## config.mk

```make
export PLATFORM = asap7
export DESIGN_NAME = snoop_responder
export DESIGN_NICKNAME = d
export VERILOG_FILES = /design/src/rtl/snoop_responder.sv
export SDC_FILE = /design/constraint.sdc
export NUM_CORES = 1
export LEC_CHECK = 0
export ABC_AREA = 0
export BUFFER_PORTS_ARGS = -buffer_cell BUFx4_ASAP7_75t_R
export CAP_MARGIN = 20
export CORE_ASPECT_RATIO = 0.8
export CORE_MARGIN = 1
export CORE_UTILIZATION = 35
export CORNER = TC
export DETAILED_ROUTE_END_ITERATION = 8
export GPL_ROUTABILITY_DRIVEN = 0
export GPL_TIMING_DRIVEN = 0
export PLACE_DENSITY = 0.87
export SLEW_MARGIN = 20
export SYNTH_ARGS = -nofsm -noshare
export SYNTH_HDL_FRONTEND = slang
export SYNTH_SLANG_ARGS = --single-unit
```

## constraint.sdc

```tcl
# times in ps, capacitances in fF
create_clock -name CLK -period 1400 [get_ports CLK]
set_input_delay 420 -clock CLK [delete_from_list [all_inputs] [get_ports CLK]]
set_output_delay 420 -clock CLK [all_outputs]
set_load 5 [all_outputs]
```

## src/rtl/snoop_responder.sv

```systemverilog
// Snoop agent for one core of the dual-core MSI system: invalidates, cache-to-cache supply of M blocks, bus passthrough.
// Define SNOOP_STATS_EN to add the saturating snoop_hits / snoop_invs counters.
module snoop_responder #(
    parameter  int IDX_W = 4,
    localparam int TAG_W = 32 - IDX_W - 3
) (
    input  logic             CLK,
    input  logic             nRST,
    input  logic             ccwait,
    input  logic             ccinv,
    input  logic [31:0]      ccsnoopaddr,
    input  logic             ccack,
    input  logic             req_ccwrite,
    input  logic [31:0]      req_dstore,
    output logic             ccwrite,
    output logic [31:0]      dstore,
    output logic [IDX_W-1:0] snoop_idx,
    input  logic [TAG_W-1:0] frame_tag,
    input  logic [1:0]       frame_state,
    input  logic [31:0]      frame_word0,
    input  logic [31:0]      frame_word1,
    output logic             st_wen,
    output logic [IDX_W-1:0] st_idx,
    output logic [1:0]       st_next,
    output logic             snoop_busy
`ifdef SNOOP_STATS_EN
    ,
    output logic [15:0]      snoop_hits,
    output logic [15:0]      snoop_invs
`endif
);

    typedef enum logic [2:0] {IDLE, ARM, SNOOP, SUPPLY, DONE} state_t;

    localparam logic [1:0] MSI_I = 2'd0;
    localparam logic [1:0] MSI_S = 2'd1;
    localparam logic [1:0] MSI_M = 2'd2;

    state_t           state_q, state_d;
    logic             wcnt_q, wcnt_d;
    logic [IDX_W-1:0] sup_idx_q, sup_idx_d;

    logic [IDX_W-1:0] addr_idx;
    logic [TAG_W-1:0] addr_tag;
    logic             hit;
    logic             hit_m;
    logic             unused_addr_bits;

    assign addr_idx         = ccsnoopaddr[IDX_W+2:3];
    assign addr_tag         = ccsnoopaddr[31:IDX_W+3];
    assign unused_addr_bits = ^ccsnoopaddr[2:0];

    // State 3 is not in {S, M}, so it never hits and behaves as I.
    assign hit   = (frame_tag == addr_tag) && ((frame_state == MSI_S) || (frame_state == MSI_M));
    assign hit_m = hit && (frame_state == MSI_M);

    always_ff @(posedge CLK or negedge nRST) begin
        if (!nRST) begin
            state_q   <= IDLE;
            wcnt_q    <= 1'b0;
            sup_idx_q <= '0;
        end else begin
            state_q   <= state_d;
            wcnt_q    <= wcnt_d;
            sup_idx_q <= sup_idx_d;
        end
    end

    always_comb begin
        state_d   = state_q;
        wcnt_d    = wcnt_q;
        sup_idx_d = sup_idx_q;
        if ((state_q != IDLE) && !ccwait) begin
            // Controller withdrew the snoop: abandon it without touching the frame state.
            state_d = IDLE;
            wcnt_d  = 1'b0;
        end else begin
            case (state_q)
                IDLE:   if (ccwait) state_d = ARM;
                ARM:    state_d = SNOOP;
                SNOOP: begin
                    if (!ccinv && hit_m) begin
                        state_d   = SUPPLY;
                        sup_idx_d = addr_idx;
                        if (ccack) wcnt_d = wcnt_q + 1'b1;
                    end else begin
                        state_d = DONE;
                    end
                end
                SUPPLY: begin
                    if (ccack) begin
                        if (wcnt_q) begin
                            wcnt_d  = 1'b0;
                            state_d = DONE;
                        end else begin
                            wcnt_d = 1'b1;
                        end
                    end
                end
                DONE:    state_d = DONE;
                default: state_d = IDLE;
            endcase
        end
    end

    always_comb begin
        ccwrite    = 1'b0;
        dstore     = '0;
        snoop_idx  = addr_idx;
        st_wen     = 1'b0;
        st_idx     = addr_idx;
        st_next    = MSI_I;
        snoop_busy = 1'b1;
        case (state_q)
            IDLE: begin
                ccwrite    = req_ccwrite;
                dstore     = req_dstore;
                snoop_busy = 1'b0;
            end
            SNOOP: begin
                if (ccinv) begin
                    st_wen = hit && ccwait;
                end else if (hit_m) begin
                    ccwrite = 1'b1;
                    dstore  = wcnt_q ? frame_word1 : frame_word0;
                end
            end
            SUPPLY: begin
                // The frame is read from the latched index; ccsnoopaddr may move on.
                snoop_idx = sup_idx_q;
                st_idx    = sup_idx_q;
                ccwrite   = 1'b1;
                dstore    = wcnt_q ? frame_word1 : frame_word0;
                if (ccack && wcnt_q && ccwait) begin
                    st_wen  = 1'b1;
                    st_next = MSI_S;
                end
            end
            default: ;
        endcase
    end

`ifdef SNOOP_STATS_EN
    function automatic logic [15:0] sat_inc16(input logic [15:0] v);
        return (v == 16'hFFFF) ? v : v + 16'd1;
    endfunction

    logic [15:0] snoop_hits_q, snoop_hits_d;
    logic [15:0] snoop_invs_q, snoop_invs_d;

    always_comb begin
        snoop_hits_d = snoop_hits_q;
        snoop_invs_d = snoop_invs_q;
        if (st_wen) begin
            if (st_next == MSI_S) snoop_hits_d = sat_inc16(snoop_hits_q);
            else                  snoop_invs_d = sat_inc16(snoop_invs_q);
        end
    end

    always_ff @(posedge CLK or negedge nRST) begin
        if (!nRST) begin
            snoop_hits_q <= '0;
            snoop_invs_q <= '0;
        end else begin
            snoop_hits_q <= snoop_hits_d;
            snoop_invs_q <= snoop_invs_d;
        end
    end

    assign snoop_hits = snoop_hits_q;
    assign snoop_invs = snoop_invs_q;
`endif

endmodule
```

==> impl_metrics.csv, run 1 <==
group,metric,value,unit
sta,finalClockSkew,1.76,ps
place,dp_hpwl,857,um
setup_path,crit_path_frequent_cell,"BUFx4",
cts,post_cts_resized,0,
global_routing,grt_max_degree,11,
floorplanning,start_util,35.9,%
flow_run,maxCapViolCount,0,
sta,setup_viol,0,
synthesis,syn_area_per_cell,0.116,um2
pwr,vdd_drop_max,0.000325,V
setup_path,crit_path_start,"ccsnoopaddr[8]",
drt,drt-pass1-iter-count,2,
pwr,pwr-share-seq,10.0,%
cts,clk_pin_slew,15,ps
setup_path,reg2reg_depth,6,
cts,clock-sinks,8,
sta,fmax,873,MHz
synthesis,yosysUniqueCellTypes,27,
pwr,p_sw_share,37.8,%
sta,setup_ws,255,ps
floorplanning,core_area,72.7,um2
place,dpl_worst_slack,255,ps
sta,finalHoldViolations,0,
setup_path,r2r-start,"state_q[1]",
sta,worstMarginPinSlew,62.6,ps
floorplanning,die_w,11.7,um
pwr,p_clk_share,7.1,%
global_routing,grt_pass1_wl,1450,um
final_layout,n_antenna_cell,0,
status,status,"completed",
setup_path,reg2reg_to,"sup_idx_q[0]",
cts,clock-root-buffer,"BUFx2",
cts,holdBufCountCts,0,
synthesis,syn_area,26.1,um2
synthesis,syn_inst,225,
cts,htreeDepth,1,
floorplanning,die_y,9.73,um
setup_path,crit_end,"dstore[12]",
cts,clockBufferDepth,2,
min_path,min_path_type,"reg -> reg",
pwr,internal_power,37.6,uW
setup_path,critPathMaxFanout,10,
cts,numCtsBuffers,3,
setup_path,cpMaxStageDelayCell,"OR5x1",
drt,antenna_left,0,
sta,maxSlewHeadroom,80.4,%
drt,drc,0,
synthesis,yosys_warnings,1,
drt,drtIter0Drc,25,
cts,post-cts-setup-buffers,0,
global_routing,grt_usage,9.75,%
sta,fin_crit,1145,ps
pwr,p_leak,46.5,nW
drt,avgViaCountPerCell,6.24,
min_path,min_path_cells,2,
setup_path,cp-start-kind,"primary input",
final_layout,filler_cell_count,407,
setup_path,cp.arrival,725,ps
sta,finalMaxSlewViolations,0,
floorplanning,num_rows,28,
sta,tns,0,ps
final_layout,area_delta_synth_final,86.4,%
place,io_buffer_count,200,
drt,dr_total_vias,3066,
setup_path,worstPathCellList,"BUFx4 > XOR2x2 > OR4x1 > OR5x1 > OR3x1 > OAI21x1 > BUFx6f > AO22x2 > BUFx4",
floorplanning,ios,206,
global_routing,overflow,0,
drt,totalWireLength,961,um
cts,cts_tree,"built",
cts,clock_latency,37,ps
floorplanning,dieArea,113,um2
final_layout,drive_above_1_share,74.7,%
final_layout,nets,598,
pwr,p_comb_share,82.9,%
drt,wire_per_inst,1.96,um
pwr,p_switching,22.9,uW
setup_path,r2r_slack,1102,ps
setup_path,worst_setup_path_end_kind,"output pin",
setup_path,crit_type,"in -> out",
pwr,power_density,1240,nW/um2
setup_path,critPathMaxStageDelay,52,ps
synthesis,ys_seq_elements,8,
sta,timing.final.crit_share,81.8,%
sta,rsz0062_at_grt,"no",
global_routing,grt_pass1_vias,3057,
synthesis,synth_seq_area_share,11.6,%
setup_path,cp.required,980,ps
-- Yosys cell counts --
library cell | number | area, um2
TIEHIx1 | 1 | 0.0437
INVx1 | 8 | 0.350
AND5x1 | 1 | 0.117
NOR2x1 | 6 | 0.525
AND3x1 | 4 | 0.350
OR2x2 | 4 | 0.350
AOI211x1 | 1 | 0.175
AOI21x1 | 1 | 0.117
OA211x2 | 1 | 0.117
OA21x2 | 7 | 0.714
AND2x2 | 33 | 2.89
XNOR2x1 | 1 | 0.175
OR5x1 | 4 | 0.467
TIELOx1 | 1 | 0.0437
XOR2x2 | 25 | 4.01
OAI21x1 | 3 | 0.350
NOR3x1 | 2 | 0.321
BUFx2 | 18 | 1.31
OR4x1 | 7 | 0.714
AO22x2 | 30 | 4.37
DFFASRHQNx1 | 8 | 3.03
AO22x1 | 2 | 0.262
BUFx6f | 3 | 0.437
NAND2x1 | 6 | 0.525
AO211x2 | 1 | 0.233
OR3x1 | 9 | 0.787
AO21x1 | 38 | 3.32
-- how the worst min path moves through the flow --
stage / start / end / slack [ps]
global route: sup_idx_q[1] / sup_idx_q[1] / 75
detailed placement: sup_idx_q[1] / sup_idx_q[1] / 73
finish: sup_idx_q[1] / sup_idx_q[1] / 73
floorplan: sup_idx_q[0] / sup_idx_q[0] / 71
global placement: sup_idx_q[2] / sup_idx_q[2] / 72
CTS: sup_idx_q[1] / sup_idx_q[1] / 73
-- layer usage --
layer	vias up	wire [um]	global-route usage (%)
M4	108	170	5.24
M2	1460	311	19.9
M5	0	93	5.74
M1	1217	-	-
M3	281	385	17.2
M7	-	0	0
M6	0	0	0
-- metrics by stage --
stage | power [mW] | hold WS [ps] | cell area, um2 | cells | utilization, %
2_1_floorplan | 0.0348 | 71.2 | 26.4 | 232 | -
3_3_place_gp | 0.0560 | 72.1 | 48.5 | 488 | 66.7
3_5_place_dp | 0.0564 | 73.4 | 48.5 | 488 | 66.7
4_1_cts | 0.0607 | 73.1 | 48.7 | 491 | 67.0
5_1_grt | 0.0624 | 75.1 | 48.7 | 491 | 67.0
6_report | 0.0605 | 73.3 | 48.7 | 491 | 67.0
-- critical path, delay by kind of cell --
| kind | cells | cell delay (ps) |
|---|---|---|
| AO/OA/AOI/OAI | 2 | 60 |
| XOR/XNOR | 1 | 26 |
| AND/OR/NAND/NOR | 3 | 133 |
| buffers and inverters | 3 | 83 |
-- cells by family after synthesis --
family	after synthesis	synth area share, %
flops	8	11.6
other cells	2	0.335
simple gates	76	27.0
buf+inv	29	8.04
compound gates	84	37.0
xor+xnor	26	16.0
-- registers in the layout (all words and copies together), names as in the netlist --
signal     flops
sup_idx_q      4
wcnt_q         1
state_q        3
-- final cells by class --
class | instances | area [um2] | area share, %
Multi-Input combinational cell | 186 | 20.9 | 42.9
Timing Repair Buffer | 200 | 20.4 | 41.9
Sequential cell | 8 | 3.03 | 6.23
Buffer | 21 | 1.75 | 3.59
Tap cell | 56 | 1.63 | 3.35
Tie cell | 9 | 0.394 | 0.809
Inverter | 8 | 0.350 | 0.719
Clock buffer | 3 | 0.219 | 0.449
-- power groups by stage --
stage          sequential, mW  clock [mW]  combinational [mW]
5_1_grt               0.00607     0.00452              0.0518
3_5_place_dp          0.00615           0              0.0503
2_1_floorplan         0.00607           0              0.0287
4_1_cts               0.00603     0.00430              0.0503
3_3_place_gp          0.00613           0              0.0499
6_report              0.00603     0.00432              0.0501
-- cells in the final DEF, fill, tap and decap left out, drive strengths merged, types with 6 or more instances in the layout --
master	count
TIEHI	8
INV	8
BUF	224
XOR2	25
OR4	7
DFFASRHQN	8
AO22	32
AND2	33
OA21	7
NOR2	6
NAND2	6
AO21	38
OR3	9
No activity file was read; power rests on OpenSTA's default activity.
==> run 2, diff against run 1 <==
--- a/config.mk
+++ b/config.mk
@@ -15,7 +15,7 @@
 export DETAILED_ROUTE_END_ITERATION = 8
 export GPL_ROUTABILITY_DRIVEN = 0
 export GPL_TIMING_DRIVEN = 0
-export PLACE_DENSITY = 0.87
+export PLACE_DENSITY = 0.89
 export SLEW_MARGIN = 20
 export SYNTH_ARGS = -nofsm -noshare
 export SYNTH_HDL_FRONTEND = slang
==> constraint.sdc (replaced) <==
# times in ps, capacitances in fF
create_clock -name CLK -period 1010 [get_ports CLK]
set_input_delay 303 -clock CLK [delete_from_list [all_inputs] [get_ports CLK]]
set_output_delay 303 -clock CLK [all_outputs]
set_load 5 [all_outputs]
==> run 2 against run 1 <==
Flip-flop and latch count unchanged. Via count decreased by 1.9%. Sequential share of layout area unchanged. Count of clock-buffer cells in the layout unchanged.
==> impl_metrics.csv, run 2 (same netlist as run 1, synthesis figures left out) <==
group,metric,value,unit
status,status,"completed",
drt,dr_wl_m4,170,um
setup_path,cp.required,707,ps
sta,finalHoldViolations,0,
cts,post_cts_resized,0,
drt,wl_m2,302,um
cts,clockBufferDepth,2,
sta,worstMarginPinSlew,65.6,ps
floorplanning,ios,206,
min_path,min_path_type,"reg -> reg",
final_layout,reg_top3,"sup_idx_q: 4 flops, state_q: 3 flops, wcnt_q: 1 flops",
pwr,p_leak,46.5,nW
setup_path,worst_setup_path_end_kind,"output pin",
cts,numCtsBuffers,3,
drt,dr_total_vias,3008,
cts,htreeDepth,1,
setup_path,crit_path_start,"ccsnoopaddr[8]",
floorplanning,core_area,72.7,um2
setup_path,r2r_slack,714,ps
setup_path,crit_type,"in -> out",
place,dp_hpwl,858,um
final_layout,largest_reg_flops,4,
sta,fmax,1100,MHz
global_routing,grt_usage,10.0,%
global_routing,grt_max_degree,11,
setup_path,reg2reg_to,"sup_idx_q[1]",
global_routing,grt_pass1_wl,1490,um
floorplanning,dieArea,113,um2
final_layout,stdcell_area,48.7,um2
drt,wl_m3,377,um
final_layout,fin_util,67.0,%
drt,avgViaCountPerCell,6.13,
floorplanning,start_util,35.9,%
drt,totalWireLength,946,um
final_layout,filler_cell_count,391,
setup_path,r2r-start,"state_q[0]",
place,dpl_worst_slack,96.8,ps
cts,clock-sinks,8,
sta,setup_viol,0,
pwr,vdd_drop_max,0.000490,V
global_routing,grt_pass1_vias,3151,
sta,timing.final.crit_share,90.2,%
final_layout,area_delta_synth_final,86.4,%
flow_run,maxCapViolCount,0,
drt,drc,0,
cts,clock-root-buffer,"BUFx2",
floorplanning,die_w,11.7,um
sta,finalMaxSlewViolations,0,
pwr,power_density,1720,nW/um2
drt,antenna_left,0,
setup_path,crit_end,"dstore[6]",
global_routing,overflow,0,
sta,fin_crit,911,ps
final_layout,regMostFlops,"sup_idx_q",
setup_path,cp-start-kind,"primary input",
setup_path,cp.arrival,608,ps
floorplanning,num_rows,28,
floorplanning,die_y,9.73,um
sta,rsz0062_at_grt,"no",
place,io_buffer_count,200,
drt,wire_per_inst,1.93,um
place,placed_cells,488,
final_layout,final_common_cell,"BUFx4",
sta,maxSlewHeadroom,79.5,%
setup_path,critPathMaxFanout,10,
drt,drt-pass1-iter-count,4,
final_layout,n_antenna_cell,0,
sta,finalClockSkew,1.98,ps
cts,clk_pin_slew,14,ps
cts,holdBufCountCts,0,
final_layout,layout_common_cells,"BUFx4, AO21x1, AND2x2",
sta,setup_ws,98.7,ps
final_layout,final_cells,491,
setup_path,reg2reg_depth,7,
cts,cts_tree,"built",
place,place_area,48.5,um2
final_layout,drive_above_1_share,74.7,%
final_layout,nets,598,
sta,tns,0,ps
cts,clock_latency,38,ps
cts,post-cts-setup-buffers,0,
drt,drtIter0Drc,25,
[run 2: cell counts in the layout (fill, tap and decap cells not counted)]
No cell type changed its count.
[run 2: routing by layer]
layer	share of wire (%)	vias to the layer above	GRT usage, %
M1	-	1216	-
M2	32	1445	19.7
M3	40	260	17.6
M4	18	87	6.23
M5	10	0	5.99
M6	0	0	0
M7	0	-	0
[run 2: worst min-delay path by stage]
stage,start,end,slack (ps),cells after the start
after floorplan,sup_idx_q[0],sup_idx_q[0],71,2
after global placement,sup_idx_q[1],sup_idx_q[1],72,2
after detailed placement,sup_idx_q[0],sup_idx_q[0],73,2
after CTS,sup_idx_q[0],sup_idx_q[0],73,2
after global routing,sup_idx_q[1],sup_idx_q[1],75,2
final,sup_idx_q[1],sup_idx_q[1],73,2
[run 2: report_power, final]
part | leakage, nW | internal [mW] | switching (mW)
clock | 0.205 | 0.00303 | 0.00303
combinational | 44.8 | 0.0413 | 0.0281
sequential | 1.45 | 0.00776 | 0.000576
total | 46.5 | 0.0521 | 0.0317
[run 2: area by class of cell]
| cell class | instances | area [um2] | area share, % |
|---|---|---|---|
| Tap cell | 56 | 1.63 | 3.35 |
| Buffer | 21 | 1.75 | 3.59 |
| Timing Repair Buffer | 200 | 20.4 | 41.9 |
| Clock buffer | 3 | 0.219 | 0.449 |
| Multi-Input combinational cell | 186 | 20.9 | 42.9 |
| Sequential cell | 8 | 3.03 | 6.23 |
| Tie cell | 9 | 0.394 | 0.809 |
| Inverter | 8 | 0.350 | 0.719 |
[run 2: stage by stage]
step           hold WS, ps  total power [mW]
2_1_floorplan         71.2            0.0482
6_report              72.8            0.0838
5_1_grt               75.1            0.0868
3_3_place_gp          72.1            0.0776
3_5_place_dp          73.1            0.0782
4_1_cts               72.7            0.0842
[run 2: critical path: stages]
cell and delay [ps]:
BUFx4 22, XOR2x2 26, OR4x1 37, OR5x1 52, OR3x1 43, OAI21x1 38, BUFx6f 32, AO22x2 23
BUFx4 29
==> run 3, diff against run 2 <==
--- a/config.mk
+++ b/config.mk
@@ -8,7 +8,7 @@
 export ABC_AREA = 0
 export BUFFER_PORTS_ARGS = -buffer_cell BUFx4_ASAP7_75t_R
 export CAP_MARGIN = 20
-export CORE_ASPECT_RATIO = 0.8
+export CORE_ASPECT_RATIO = 1.5
 export CORE_MARGIN = 1
 export CORE_UTILIZATION = 35
 export CORNER = TC
==> run 3 against run 2 <==
Cell count is 4.1% higher. Clock power is 0.8% lower. Utilization is 1.4 points higher.
==> impl_metrics.csv, run 3 (same netlist as run 1, synthesis figures left out) <==
group,metric,value,unit
drt,antenna_left,0,
drt,dr_wl_m4,181,um
sta,finalClockSkew,1.68,ps
sta,rsz0062_at_grt,"no",
cts,htreeDepth,1,
global_routing,grt_usage,9.87,%
setup_path,cp.required,707,ps
cts,post_cts_resized,0,
final_layout,area_delta_synth_final,88.7,%
place,placed_cells,508,
min_path,min_path_cells,2,
setup_path,crit_path_frequent_cell,"BUFx4",
setup_path,reg2reg_to,"sup_idx_q[2]",
drt,totalWireLength,950,um
cts,clockBufferDepth,2,
pwr,power_density,1700,nW/um2
setup_path,cpMaxStageDelayCell,"OR5x1",
drt,dr_total_vias,3007,
place,dp_hpwl,869,um
final_layout,stdcell_area,49.3,um2
setup_path,critPathMaxFanout,10,
min_path,whs_endpoint,"sup_idx_q[0]",
setup_path,worst_setup_path_end_kind,"output pin",
setup_path,r2r_slack,709,ps
flow_run,maxCapViolCount,0,
floorplanning,core_area,72.0,um2
setup_path,r2r-start,"state_q[0]",
final_layout,largest_reg_flops,4,
cts,numCtsBuffers,3,
final_layout,fin_util,68.4,%
sta,timing.final.crit_share,90.3,%
final_layout,ff_latch_area,3.03,um2
sta,setup_viol,0,
cts,post-cts-setup-buffers,0,
floorplanning,dieArea,114,um2
floorplanning,start_util,36.3,%
drt,drt-pass1-iter-count,3,
min_path,hp-start,"sup_idx_q[0]",
sta,worstMarginPinSlew,62.1,ps
setup_path,reg2reg_depth,7,
place,place_area,49.0,um2
cts,holdBufCountCts,0,
drt,drtIter0Drc,32,
final_layout,multi_input_area,20.9,um2
final_layout,drive_above_1_share,74.7,%
sta,fin_hold_ws,73.5,ps
status,status,"completed",
sta,fmax,1100,MHz
min_path,min_path_type,"reg -> reg",
drt,wire_per_inst,1.86,um
drt,wl_m3,433,um
floorplanning,ios,206,
floorplanning,num_rows,38,
floorplanning,die_w,9.05,um
final_layout,n_antenna_cell,0,
setup_path,cp-start-kind,"primary input",
setup_path,critPathMaxStageDelay,54,ps
final_layout,final_cells,511,
cts,clock-root-buffer,"BUFx2",
sta,tns,0,ps
global_routing,grt_pass1_vias,3130,
setup_path,cp.arrival,609,ps
global_routing,grt_max_degree,11,
final_layout,filler_cell_count,379,
pwr,vdd_drop_max,0.000422,V
drt,wl_m2,264,um
cts,clk_pin_slew,15,ps
setup_path,worstPathCellList,"BUFx4 > XOR2x2 > OR4x1 > OR5x1 > OR3x1 > OAI21x1 > BUFx6f > AO22x2 > BUFx4",
final_layout,regMostFlops,"sup_idx_q",
cts,clock_latency,37,ps
place,io_buffer_count,200,
drt,drc,0,
sta,finalHoldViolations,0,
sta,fin_crit,912,ps
cts,clock-sinks,8,
final_layout,nets,598,
drt,avgViaCountPerCell,5.88,
setup_path,crit_type,"in -> out",
sta,maxSlewHeadroom,80.6,%
floorplanning,die_y,12.6,um
global_routing,overflow,0,
global_routing,grt_pass1_wl,1450,um
final_layout,layout_common_cells,"BUFx4, AO21x1, AND2x2",
sta,finalMaxSlewViolations,0,
pwr,p_leak,46.5,nW
cts,cts_tree,"built",
final_layout,final_common_cell,"BUFx4",
final_layout,reg_top3,"sup_idx_q: 4 flops, state_q: 3 flops, wcnt_q: 1 flops",
run 3: cell counts in the layout (fill, tap and decap cells not counted):
Identical to the previous run, type by type.
run 3: area by class of cell:
type | instances | share of cell area [%]
plain buffers | 21 | 3.55
clock buffers | 3 | 0.444
inverters | 8 | 0.710
multi-input cells | 186 | 42.4
flip-flops and latches | 8 | 6.16
well taps | 76 | 4.50
tie cells | 9 | 0.799
repair buffers | 200 | 41.4
run 3: metrics by stage:
stage               total power, mW  setup WS [ps]
finish                       0.0836           97.5
CTS                          0.0839           99.2
floorplan                    0.0482            160
global placement             0.0774           99.6
detailed placement           0.0780           99.8
global route                 0.0863           90.7
run 3: layer usage:
layer | vias up | track usage (%) | part of all wire, %
M7 | - | 0 | 0
M6 | 0 | 0 | 0
M5 | 0 | 4.36 | 7.5
M4 | 82 | 5.70 | 19
M3 | 263 | 20.7 | 46
M2 | 1445 | 17.5 | 28
M1 | 1217 | - | -
run 3: critical path, delay by kind of cell:
| kind | cells | cell delay (ps) |
|---|---|---|
| simple gates | 3 | 135 |
| buf+inv | 3 | 82 |
| compound gates | 2 | 59 |
| xor+xnor | 1 | 26 |
run 3: how the worst max path moves through the flow:
stage                              start         end  slack (ps)  cells after the start
after floorplan           ccsnoopaddr[8]  dstore[10]         160                      7
after global placement    ccsnoopaddr[8]  dstore[27]         100                      9
after detailed placement  ccsnoopaddr[8]  dstore[18]         100                      9
after CTS                 ccsnoopaddr[8]  dstore[27]          99                      9
after global routing      ccsnoopaddr[8]  dstore[22]          91                      9
final                     ccsnoopaddr[8]  dstore[22]          98                      9
run 3: where the power goes:
part           switching [mW]  internal [mW]
clock network         0.00298        0.00303
logic                  0.0280         0.0413
registers            0.000591        0.00776
total                  0.0315         0.0521
